===== src/rtl/id_ex_stage.sv =====
// id_ex_stage: ID/EX pipeline register for the MIPS-subset pipeline.
// Captures register operands, immediate, specifiers and decoded control for EX,
// detects load-use hazards (stall + bubble), squashes on branch flush and keeps
// a saturating bubble counter for performance debug.
// Optional feature: define WB_BYPASS_EN to forward same-cycle writeback data
// into the captured operands when the writeback register matches rs/rt.

module id_ex_stage #(
  parameter int unsigned DATA_W = 32,
  parameter int unsigned REG_AW = 5,
  parameter int unsigned CNT_W  = 16
) (
  input  logic              clk,
  input  logic              init_n,
  input  logic              id_valid,
  input  logic [REG_AW-1:0] id_rs,
  input  logic [REG_AW-1:0] id_rt,
  input  logic [REG_AW-1:0] id_rd,
  input  logic              id_uses_rt,
  input  logic [DATA_W-1:0] id_rdata1,
  input  logic [DATA_W-1:0] id_rdata2,
  input  logic [DATA_W-1:0] id_imm,
  input  logic [7:0]        id_ctrl,
  input  logic              flush,
  input  logic              wb_we,
  input  logic [REG_AW-1:0] wb_reg,
  input  logic [DATA_W-1:0] wb_data,
  output logic              stall,
  output logic              ex_valid,
  output logic [REG_AW-1:0] ex_rs,
  output logic [REG_AW-1:0] ex_rt,
  output logic [REG_AW-1:0] ex_dst,
  output logic [DATA_W-1:0] ex_a,
  output logic [DATA_W-1:0] ex_b,
  output logic [DATA_W-1:0] ex_imm,
  output logic [7:0]        ex_ctrl,
  output logic [CNT_W-1:0]  bubble_cnt
);

  // Control byte layout: {regWrite, memToReg, memRead, memWrite, aluSrc, regDst, aluOp[1:0]}
  localparam int unsigned CTRL_MEMREAD = 5;
  localparam int unsigned CTRL_REGDST  = 2;

  // EX-slot state
  logic              ex_valid_q, ex_valid_d;
  logic [REG_AW-1:0] ex_rs_q,    ex_rs_d;
  logic [REG_AW-1:0] ex_rt_q,    ex_rt_d;
  logic [REG_AW-1:0] ex_dst_q,   ex_dst_d;
  logic [DATA_W-1:0] ex_a_q,     ex_a_d;
  logic [DATA_W-1:0] ex_b_q,     ex_b_d;
  logic [DATA_W-1:0] ex_imm_q,   ex_imm_d;
  logic [7:0]        ex_ctrl_q,  ex_ctrl_d;
  logic [CNT_W-1:0]  cnt_q,      cnt_d;

  logic              hazard_c;
  logic              bubble_c;
  logic              rs_match_c;
  logic              rt_match_c;
  logic [DATA_W-1:0] opnd_a_c;
  logic [DATA_W-1:0] opnd_b_c;

  // Load-use detection against the load currently sitting in EX ($0 never hazards)
  always_comb begin
    rs_match_c = (ex_rt_q == id_rs);
    rt_match_c = id_uses_rt && (ex_rt_q == id_rt);
    hazard_c   = id_valid && ex_valid_q && ex_ctrl_q[CTRL_MEMREAD] &&
                 (ex_rt_q != REG_AW'(0)) && (rs_match_c || rt_match_c);
  end

  // Flush outranks the stall so a squashed slot never holds fetch
  assign stall = hazard_c && !flush;

  // Either flush or stall injects exactly one bubble this edge
  assign bubble_c = flush || hazard_c;

`ifdef WB_BYPASS_EN
  // Forward the value being written back this cycle over the stale regfile read
  always_comb begin
    opnd_a_c = id_rdata1;
    opnd_b_c = id_rdata2;
    if (wb_we && (wb_reg != REG_AW'(0)) && (wb_reg == id_rs)) begin
      opnd_a_c = wb_data;
    end
    if (wb_we && (wb_reg != REG_AW'(0)) && (wb_reg == id_rt)) begin
      opnd_b_c = wb_data;
    end
  end
`else
  // Operands come straight from the register file; writeback port is unused here
  logic wb_unused_c;
  assign wb_unused_c = wb_we ^ (^wb_reg) ^ (^wb_data);

  always_comb begin
    opnd_a_c = id_rdata1;
    opnd_b_c = id_rdata2;
  end
`endif

  // Next-state selection: flush > stall > capture > idle
  always_comb begin
    ex_valid_d = ex_valid_q;
    ex_rs_d    = ex_rs_q;
    ex_rt_d    = ex_rt_q;
    ex_dst_d   = ex_dst_q;
    ex_a_d     = ex_a_q;
    ex_b_d     = ex_b_q;
    ex_imm_d   = ex_imm_q;
    ex_ctrl_d  = ex_ctrl_q;
    cnt_d      = cnt_q;

    if (bubble_c) begin
      ex_valid_d = 1'b0;
      ex_ctrl_d  = 8'h00;
      if (cnt_q != {CNT_W{1'b1}}) begin
        cnt_d = cnt_q + CNT_W'(1);
      end
    end else if (id_valid) begin
      ex_valid_d = 1'b1;
      ex_ctrl_d  = id_ctrl;
      ex_rs_d    = id_rs;
      ex_rt_d    = id_rt;
      ex_imm_d   = id_imm;
      ex_dst_d   = id_ctrl[CTRL_REGDST] ? id_rd : id_rt;
      ex_a_d     = opnd_a_c;
      ex_b_d     = opnd_b_c;
    end else begin
      ex_valid_d = 1'b0;
      ex_ctrl_d  = 8'h00;
    end
  end

  // EX-slot register with asynchronous clear
  always_ff @(posedge clk or negedge init_n) begin
    if (!init_n) begin
      ex_valid_q <= 1'b0;
      ex_rs_q    <= '0;
      ex_rt_q    <= '0;
      ex_dst_q   <= '0;
      ex_a_q     <= '0;
      ex_b_q     <= '0;
      ex_imm_q   <= '0;
      ex_ctrl_q  <= '0;
      cnt_q      <= '0;
    end else begin
      ex_valid_q <= ex_valid_d;
      ex_rs_q    <= ex_rs_d;
      ex_rt_q    <= ex_rt_d;
      ex_dst_q   <= ex_dst_d;
      ex_a_q     <= ex_a_d;
      ex_b_q     <= ex_b_d;
      ex_imm_q   <= ex_imm_d;
      ex_ctrl_q  <= ex_ctrl_d;
      cnt_q      <= cnt_d;
    end
  end

  assign ex_valid   = ex_valid_q;
  assign ex_rs      = ex_rs_q;
  assign ex_rt      = ex_rt_q;
  assign ex_dst     = ex_dst_q;
  assign ex_a       = ex_a_q;
  assign ex_b       = ex_b_q;
  assign ex_imm     = ex_imm_q;
  assign ex_ctrl    = ex_ctrl_q;
  assign bubble_cnt = cnt_q;

endmodule


===== config.mk =====
export PLATFORM = ihp-sg13g2
export DESIGN_NAME = id_ex_stage
export DESIGN_NICKNAME = d
export VERILOG_FILES = /design/src/rtl/id_ex_stage.sv
export SDC_FILE = /design/constraint.sdc
export NUM_CORES = 1
export LEC_CHECK = 0
export BUFFER_PORTS_ARGS = -buffer_cell sg13g2_buf_4
export CORE_MARGIN = 25
export CORE_UTILIZATION = 45
export DETAILED_ROUTE_END_ITERATION = 12
export PLACE_DENSITY = 0.82
export SLEW_MARGIN = 30
export SYNTH_ARGS = -nofsm -noshare
export SYNTH_HDL_FRONTEND = slang
export SYNTH_SLANG_ARGS = --single-unit

===== constraint.sdc =====
create_clock -name clk -period 1.7 [get_ports clk]
set_clock_uncertainty 0.05 [all_clocks]
set_input_delay 0.255 -clock clk [delete_from_list [all_inputs] [get_ports clk]]
set_output_delay 0.255 -clock clk [all_outputs]
set_load 0.02 [all_outputs]

==> results.json, run 1 <==
{
  "die_y_um": 200,
  "busiest_layer": "Metal2",
  "worstPathRequired_ns": 1.39,
  "slew_viol_final": 0,
  "syn_area_um2": 10200,
  "drtIter0Drc": 160,
  "synth_common_cells": "136 x dfrbpq_1, 118 x mux2_1, 15 x and2_1",
  "cts.path.max_buffers": 3,
  "design_area_um2": 15600,
  "diodes": 0,
  "rsz0062_at_grt": "false",
  "dieWidth_um": 200,
  "synth_seq_cells": 136,
  "power_switching_uw": 1980,
  "syn_inst": 350,
  "syn_to_final_growth_pct": 53.1,
  "hold_violations": 0,
  "grt_util_metal4_pct": 0.190,
  "antenna_found_initial": 0,
  "cts_buffers": 49,
  "finalSetupTns_ns": 0,
  "ir_drop_mv": 8.64,
  "fin_crit_sh_pct": 93.0,
  "fin_crit_ns": 1.58,
  "synth_cell_types": 26,
  "worst_pin_slew_ns": 0.244,
  "htree_levels": 5,
  "core_region_area_um2": 22100,
  "worst-endpoint-arrival_ns": 1.28,
  "grt_pass1_vias": 4508,
  "track_usage_pct": 8.47,
  "syn-num-nets": 512,
  "grt_max_degree": 17,
  "grt_overflow": 0,
  "grt_util_metal2_pct": 20.7,
  "yosys-top-cells-area": "dfrbpq_1 65%, mux2_1 21%, buf_16 4.5%",
  "grt_first_pass_wirelength_um": 36700,
  "cts_tree": "built",
  "dieArea_um2": 40200,
  "maxSlewHeadroom_pct": 90.3,
  "crit_path_end_kind": "primary output",
  "drc": 0,
  "final_nets": 869,
  "clkSinkCount": 136,
  "synth_top_area_share_pct": 65.4,
  "synth-xor-area-share_pct": 2.85,
  "num_tap_cells": 0,
  "setup_viol": 0,
  "cp-start-kind": "flip-flop",
  "combPwrFrac_pct": 14.3,
  "start_util_pct": 46.1,
  "ys.flop_type": "dfrbpq_1",
  "drv_fanout": 1,
  "syn_area_per_cell_um2": 29.1,
  "clockPowerShare_pct": 37.4,
  "clkLatencyLatePin_ns": 0.36,
  "critPathKind": "flip-flop to primary output",
  "post_drt_wl_per_cell_um": 35.2,
  "synth_comb_area_leader": "multiplexers",
  "drive_above_1_share_pct": 46.7,
  "ant_nets": 0,
  "p_total_uw": 10500,
  "clockRootBuffer": "buf_8",
  "yosysMostFrequentCell": "dfrbpq_1",
  "clk_pin_slew_worst_paths_ns": 0.02,
  "yosys.area_share.simple_pct": 4.38,
  "power.share.sequential_pct": 48.3,
  "synth-compound-area-share_pct": 0.962,
  "violations": "fanout limit",
  "yosysTopAreaCell": "dfrbpq_1",
  "vias": 3842,
  "place_hpwl_um": 20800,
  "synthMuxAreaShare_pct": 21.0,
  "path_max_fanout": 5,
  "metal3_usage_pct": 13.7,
  "globalplace.congestion": 0.593,
  "totalWireLength_um": 25100,
  "first_pass_iters": 4,
  "ys_seq_area_share_pct": 65.4,
  "leakage_uw": 0.580,
  "io_pins": 299,
  "p_per_area_nw_per_um2": 673,
  "row_count": 39,
  "port_buffers": 260,
  "placed_cell_area_um2": 13900,
  "swShare_pct": 18.8,
  "max_freq_mhz": 633,
  "ys_warn_count": 1,
  "hold_path_class": "input port to flip-flop",
  "via_per_inst": 5.39,
  "status": "finished with violations",
  "cap_violations": 0,
  "internal_power_uw": 8520
}
## registers in the layout, summed over array words and instances, names as in the netlist
name        count
bubble_cnt     16
ex_a           32
ex_imm         32
ex_ctrl         8
ex_valid        1
ex_dst          5
ex_b           32
ex_rt           5
ex_rs           5
## layout by cell type, fill, tap and decap left out, types with 2 or more instances in the layout
cell / count
nand4_1: 4
nand2b_1: 2
dlygate4sd3_1: 7
nor2_1: 5
a21oi_1: 5
and4_1: 2
buf_4: 261
nand3_1: 7
buf_16: 16
dfrbpq_1: 133
xor2_1: 10
o21ai_1: 3
dfrbpq_2: 3
buf_8: 37
mux2_1: 118
and2_1: 15
xnor2_1: 10
buf_1: 36
nand2_1: 5
buf_2: 13
inv_1: 12
## power by group through the flow
stage | combinational [uW] | sequential, uW | clock (uW)
6_report | 1500 | 5070 | 3930
2_1_floorplan | 405 | 5300 | 0
5_1_grt | 1600 | 5120 | 4160
3_5_place_dp | 1510 | 5100 | 0
3_3_place_gp | 1480 | 5080 | 0
4_1_cts | 1520 | 5070 | 3980
## final timing paths
path	startpoint	to	slack (ns)	cells after the start
setup reg to reg	ex_rt[2]	ex_imm[31]	0.16	9
max in group asynchronous	init_n	ex_rs[3]	0.92	4
hold reg to reg	bubble_cnt[3]	bubble_cnt[3]	0.24	1
setup / recovery	ex_rt[0]	stall	0.12	6
hold / removal	id_ctrl[2]	ex_ctrl[2]	0.03	2
min in group asynchronous	init_n	ex_imm[25]	0.06	1
## metal layers
metal / up-vias / wire length (um)
Metal1: 2072 / -
Metal4: 0 / 320
Metal2: 1738 / 13600
Metal5: - / 0
Metal3: 32 / 11200
## worst max-delay path, stage by stage (launching register included)
cell and delay [ns]:
dfrbpq_1 0.22, xor2_1 0.13, nor4_2 0.13, a22oi_1 0.12, or2_1 0.14, nor2_1 0.07, buf_4 0.11
## timing repair
item / CTS / global route
setup endpoints to repair: 0 / 22
hold buffers: 7 / 0
setup buffers: 0 / 1
hold endpoints to repair: 7 / 0
resized for setup: 0 / 5
## layout make-up
class / count / area, um2
clock inverter: 8 / 43.5
sequential: 136 / 6670
clock buffer: 49 / 1500
multi-input combinational: 195 / 2980
fill: 903 / 6480
timing repair buffer: 321 / 4380
inverter: 4 / 21.8
## cell families (layout without fill, tap and decap cells)
group,count (synthesis),in the layout
simple gates,47,47
mux,118,118
compound gates,10,10
xor+xnor,20,20
flops,136,136
buf+inv,19,382
## stage by stage
step	setup WS, ns	cells	utilization (%)	hold slack, ns
floorplan	0.300	350	-	0.278
global placement	0.0442	648	62.9	0.236
detailed placement	0.00819	648	62.9	0.240
CTS	0.0534	712	70.5	0.0162
global route	0.00548	713	70.6	0.00393
finish	0.120	713	70.6	0.0333
(Power assumes the default switching activity.)
==> run 2: changes to the inputs <==
--- a/config.mk
+++ b/config.mk
@@ -6,6 +6,7 @@
 export NUM_CORES = 1
 export LEC_CHECK = 0
 export BUFFER_PORTS_ARGS = -buffer_cell sg13g2_buf_4
+export CORE_ASPECT_RATIO = 0.5
 export CORE_MARGIN = 25
 export CORE_UTILIZATION = 45
 export DETAILED_ROUTE_END_ITERATION = 12
==> run 2 against run 1 <==
The flow still finishes with violations (fanout limit). Die area rose by 2.3%. Wire length rose by 7.8%. Sequential cell count did not move. Power rose by 0.42%. Clock power barely moved. Count of clock-buffer cells in the layout did not move. Combinational power barely moved. Critical endpoint unchanged. Highest routed layer unchanged.
==> results.json, run 2 (same netlist as run 1, synthesis figures left out) <==
{
  "status": "finished with violations",
  "violations": "fanout limit",
  "placed_cell_area_um2": 13800,
  "multi_input_area_um2": 2980,
  "hold_violations": 0,
  "first_pass_iters": 4,
  "nFillCells": 830,
  "ir_drop_mv": 5.04,
  "dp.cells": 644,
  "p_per_area_nw_per_um2": 679,
  "port_buffers": 260,
  "grt_overflow": 0,
  "antenna_found_initial": 0,
  "syn_to_final_growth_pct": 52.4,
  "track_usage_pct": 8.60,
  "cap_violations": 0,
  "maxSlewHeadroom_pct": 90.3,
  "ant_nets": 0,
  "die_y_um": 156,
  "drv_fanout": 1,
  "clkSinkCount": 136,
  "design_area_um2": 15500,
  "cts_tree": "built",
  "setup_ws_ns": 0.117,
  "io_pins": 299,
  "via_per_inst": 5.70,
  "drive_above_1_share_pct": 46.8,
  "dieArea_um2": 41100,
  "drc": 0,
  "core_region_area_um2": 21700,
  "final_cell_mix": "264 x buf_4, 131 x dfrbpq_1, 118 x mux2_1",
  "setup_viol": 0,
  "worst_pin_slew_ns": 0.242,
  "finalSetupTns_ns": 0,
  "slew_viol_final": 0,
  "diodes": 0,
  "num_tap_cells": 0,
  "vias": 4043,
  "hold_path_class": "input port to flip-flop",
  "dieWidth_um": 263,
  "final_nets": 865,
  "final-seq-area_um2": 6670,
  "pre_cts_slack_ns": 0.0599,
  "fin_crit_ns": 1.58,
  "critPathKind": "flip-flop to primary output",
  "fin_crit_sh_pct": 93.1,
  "totalWireLength_um": 27000,
  "worstPathCellList": "xor2_1 -> nor4_2 -> a22oi_1 -> or2_1 -> nor2_1 -> buf_4",
  "cts_buffers": 49,
  "rsz0062_at_grt": "false",
  "path_max_fanout": 5,
  "grt_max_degree": 17,
  "instances_no_fill": 709,
  "globalplace.congestion": 0.537,
  "drtIter0Drc": 232,
  "worst-endpoint-arrival_ns": 1.28,
  "grt_first_pass_wirelength_um": 38400,
  "clkLatencyLatePin_ns": 0.36,
  "grt_pass1_vias": 4423,
  "row_count": 27,
  "final_common_cell": "buf_4",
  "start_util_pct": 47.0,
  "cts.path.max_buffers": 3,
  "max_freq_mhz": 632,
  "place_hpwl_um": 21700,
  "post_drt_wl_per_cell_um": 38.1,
  "cpMaxStageDelayCell": "dfrbpq_2",
  "crit_path_end_kind": "primary output",
  "p_total_uw": 10500,
  "clk_pin_slew_worst_paths_ns": 0.02,
  "htree_levels": 5,
  "clockRootBuffer": "buf_8",
  "worstPathRequired_ns": 1.39,
  "cp-start-kind": "flip-flop",
  "leakage_uw": 0.566,
  "slowest_delay_ns": 0.21
}
==> run 2: cell count changes in the layout (fill, tap and decap cells not counted), sizes merged <==
cell  change
buf       -4
==> run 2: repair_timing <==
| item | 4_1_cts | 5_1_grt |
|---|---|---|
| resized for setup | 0 | 6 |
| hold buffers | 7 | 0 |
| setup buffers | 0 | 1 |
| endpoints found under the hold margin | 7 | 0 |
| setup endpoints to repair | 0 | 4 |
==> run 2: path summary, 6_finish.rpt <==
check / start / to / slack, ns / cells past startpoint
min in group asynchronous: init_n / ex_rt[0] / 0.22 / 2
hold / removal: id_ctrl[2] / ex_ctrl[2] / 0.04 / 2
setup reg to reg: ex_rt[1] / ex_a[19] / 0.20 / 8
setup / recovery: ex_rt[2] / stall / 0.12 / 6
max in group asynchronous: init_n / ex_a[28] / 1.01 / 3
hold reg to reg: bubble_cnt[12] / bubble_cnt[12] / 0.25 / 1
==> run 2: cell type report <==
type,count,share of cell area [%]
clock buffer,49,9.69
clock inverter,8,0.281
inverter,4,0.140
multi-input combinational,195,19.2
sequential,136,43.0
timing repair buffer,317,27.7
==> run 2: per-stage QoR <==
step | utilization [%] | hold WS [ns]
floorplan | - | 0.278
global route | 71.7 | 0.00581
global placement | 63.9 | 0.236
finish | 71.7 | 0.0358
detailed placement | 63.9 | 0.238
CTS | 71.6 | 0.0198
==> run 2: critical path, delay by kind of cell, from the launching register on <==
family                 cells  cell delay (ns)
AND/OR/NAND/NOR            3             0.38
flip-flops                 1             0.21
XOR/XNOR                   1             0.12
buffers and inverters      1             0.11
AO/OA/AOI/OAI              1             0.10
==> run 2: power by group <==
group / internal, uW / switching (uW)
Sequential: 4860 / 214
Clock: 2800 / 1160
Combinational: 861 / 650
==> run 2: routing by layer <==
layer / global-route usage (%) / routed length (um) / vias to the layer above
Metal5: 0 / 0 / -
Metal4: 0.172 / 419 / 0
Metal3: 9.27 / 7880 / 60
Metal2: 27.3 / 18700 / 1928
Metal1: - / - / 2055
==> run 3: changes to the inputs <==
--- a/config.mk
+++ b/config.mk
@@ -5,6 +5,7 @@
 export SDC_FILE = /design/constraint.sdc
 export NUM_CORES = 1
 export LEC_CHECK = 0
+export ABC_AREA = 1
 export BUFFER_PORTS_ARGS = -buffer_cell sg13g2_buf_4
 export CORE_ASPECT_RATIO = 0.5
 export CORE_MARGIN = 25
==> run 3 against run 2 <==
The run still ends with fanout limit unresolved. Non-clock buffer count grew 14. Via count grew 11%. Die area shrank 0.34%. Synthesized cell count grew 19%. Register-to-register slack lost 0.10 ns. Largest cell class unchanged.
==> results.json, run 3 <==
{
  "drive_above_1_share_pct": 45.9,
  "post_drt_wl_per_cell_um": 35.8,
  "drv_fanout": 1,
  "dieWidth_um": 262,
  "final_nets": 942,
  "worstPathCellList": "o21ai_1 -> nor2_1 -> nand4_1 -> a21o_1 -> nor2_1 -> buf_4",
  "r2r_end": "bubble_cnt[2]",
  "reg2reg_slack_ns": 0.10,
  "maxSlewHeadroom_pct": 90.6,
  "clockRootBuffer": "buf_8",
  "clk_pin_slew_worst_paths_ns": 0.03,
  "synth_cell_types": 21,
  "slowest_delay_ns": 0.25,
  "fin_crit_ns": 1.61,
  "row_count": 27,
  "busiest_layer": "Metal2",
  "ys.flop_type": "dfrbpq_1",
  "dieArea_um2": 40900,
  "totalWireLength_um": 28200,
  "final_cell_mix": "263 x buf_4, 132 x dfrbpq_1, 103 x mux2_1",
  "grt_pass1_vias": 4742,
  "max_freq_mhz": 621,
  "synth_common_cells": "136 x dfrbpq_1, 103 x mux2_1, 23 x inv_1, 23 x nand2_2",
  "via_per_inst": 5.73,
  "vias": 4507,
  "syn-num-nets": 579,
  "track_usage_pct": 8.93,
  "diodes": 0,
  "hold_start": "id_rt[4]",
  "placed_cell_area_um2": 14400,
  "syn_inst": 417,
  "drc": 0,
  "design_area_um2": 16100,
  "path_max_fanout": 6,
  "ff2ff_path_depth": 11,
  "grt_util_metal4_pct": 0.303,
  "hold_path_class": "input port to flip-flop",
  "core_region_area_um2": 21600,
  "yosys-top-cells-area": "dfrbpq_1 66%, mux2_1 18%, nand2_2 2.5%",
  "critPathKind": "flip-flop to primary output",
  "nFillCells": 864,
  "ys_warn_count": 1,
  "drtIter0Drc": 252,
  "first_pass_iters": 5,
  "clkLatencyLatePin_ns": 0.36,
  "worst_hold_slack_ns": 0.0193,
  "grt_first_pass_wirelength_um": 40200,
  "status": "finished with violations",
  "ant_nets": 0,
  "ys_seq_area_share_pct": 65.7,
  "slew_viol_final": 0,
  "final_common_cell": "buf_4",
  "io_pins": 299,
  "grt_overflow": 0,
  "synth_top_area_share_pct": 65.7,
  "grt_max_degree": 17,
  "leakage_uw": 0.523,
  "cts_buffers": 49,
  "hold_violations": 0,
  "crit_path_end_kind": "primary output",
  "grt_util_metal2_pct": 27.8,
  "hold_depth": 3,
  "globalplace.congestion": 0.512,
  "worst_pin_slew_ns": 0.236,
  "num_tap_cells": 0,
  "crit_top_cell": "nor2_1",
  "htree_levels": 5,
  "port_buffers": 260,
  "yosysTopAreaCell": "dfrbpq_1",
  "ir_drop_mv": 15.1,
  "clkSinkCount": 136,
  "cts_tree": "built",
  "postLayoutCoreUtil_pct": 74.4,
  "worst-endpoint-arrival_ns": 1.31,
  "place_hpwl_um": 22500,
  "metal3_usage_pct": 9.90,
  "fin_crit_sh_pct": 94.7,
  "cts.path.max_buffers": 3,
  "violations": "fanout limit",
  "timing.rr.start": "bubble_cnt[1]",
  "syn_to_final_growth_pct": 58.6,
  "hold_end": "ex_rt[4]",
  "worstPathRequired_ns": 1.39,
  "cap_violations": 0,
  "die_y_um": 156,
  "syn_area_per_cell_um2": 24.3,
  "antenna_found_initial": 0,
  "setup_viol": 0,
  "cpMaxStageDelayCell": "dfrbpq_1",
  "syn_area_um2": 10100,
  "cp-start-kind": "flip-flop",
  "start_util_pct": 46.9,
  "yosysMostFrequentCell": "dfrbpq_1",
  "p_per_area_nw_per_um2": 652,
  "synth_seq_cells": 136
}
-- run 3: layout make-up --
| type | instances | area [um2] | share of cell area, % |
|---|---|---|---|
| Clock inverter | 8 | 43.5 | 0.271 |
| Multi-Input combinational cell | 239 | 3180 | 19.8 |
| Sequential cell | 136 | 6670 | 41.5 |
| Inverter | 23 | 127 | 0.790 |
| Timing Repair Buffer | 331 | 4550 | 28.3 |
| Clock buffer | 49 | 1500 | 9.36 |
-- run 3: critical path, delay by kind of cell (launching register included) --
family	cells	cell delay [ns]
AO/OA/AOI/OAI	2	0.26
buffers and inverters	1	0.12
flip-flops	1	0.25
AND/OR/NAND/NOR	3	0.31
-- run 3: metrics by stage --
| stage | worst slack, ns | power, uW | setup TNS [ns] | std cells |
|---|---|---|---|---|
| after floorplan | -0.0756 | 5590 | -0.768 | 417 |
| after global placement | 0.0947 | 6480 | 0 | 721 |
| after detailed placement | 0.0245 | 6520 | 0 | 721 |
| after CTS | 0.0346 | 10500 | 0 | 785 |
| after global routing | -0.00624 | 10800 | -0.00789 | 786 |
| final | 0.0896 | 10500 | 0 | 786 |
-- run 3: metal layers --
metal | routed length [um] | up-vias | share of wire (%)
Metal1 | - | 2270 | -
Metal2 | 19200 | 2161 | 68
Metal3 | 8370 | 76 | 30
Metal4 | 594 | 0 | 2.1
Metal5 | 0 | - | 0
-- run 3: worst max-delay path by stage --
| stage | from | end | slack, ns | cells after the start |
|---|---|---|---|---|
| after floorplan | bubble_cnt[0] | bubble_cnt[4] | -0.08 | 12 |
| after global placement | id_rt[3] | ex_b[31] | 0.09 | 11 |
| after detailed placement | id_rt[4] | ex_a[20] | 0.02 | 11 |
| after CTS | bubble_cnt[0] | bubble_cnt[9] | 0.03 | 11 |
| after global routing | bubble_cnt[0] | bubble_cnt[2] | -0.006 | 11 |
| final | ex_rt[4] | stall | 0.09 | 6 |
-- run 3: logic make-up (layout without fill, tap and decap cells) --
logic type | Yosys count | count (layout) | synth area share (%)
XOR/XNOR | 11 | 11 | 1.58
AO/OA/AOI/OAI | 26 | 26 | 2.42
multiplexers | 103 | 103 | 18.4
flip-flops | 136 | 136 | 65.7
buffers and inverters | 42 | 411 | 2.90
AND/OR/NAND/NOR | 99 | 99 | 8.95
-- run 3: power by group --
part           total, uW  switching [uW]  internal [uW]
registers           5010             194           4810
clock network       3970            1180           2800
logic               1500             662            841
total              10500            2030           8450
-- run 3: what timing repair did --
item,CTS,global route
endpoints found under the setup margin,0,32
hold buffers,7,0
hold endpoints to repair,7,0
gates resized for setup,0,9
setup buffers,0,1
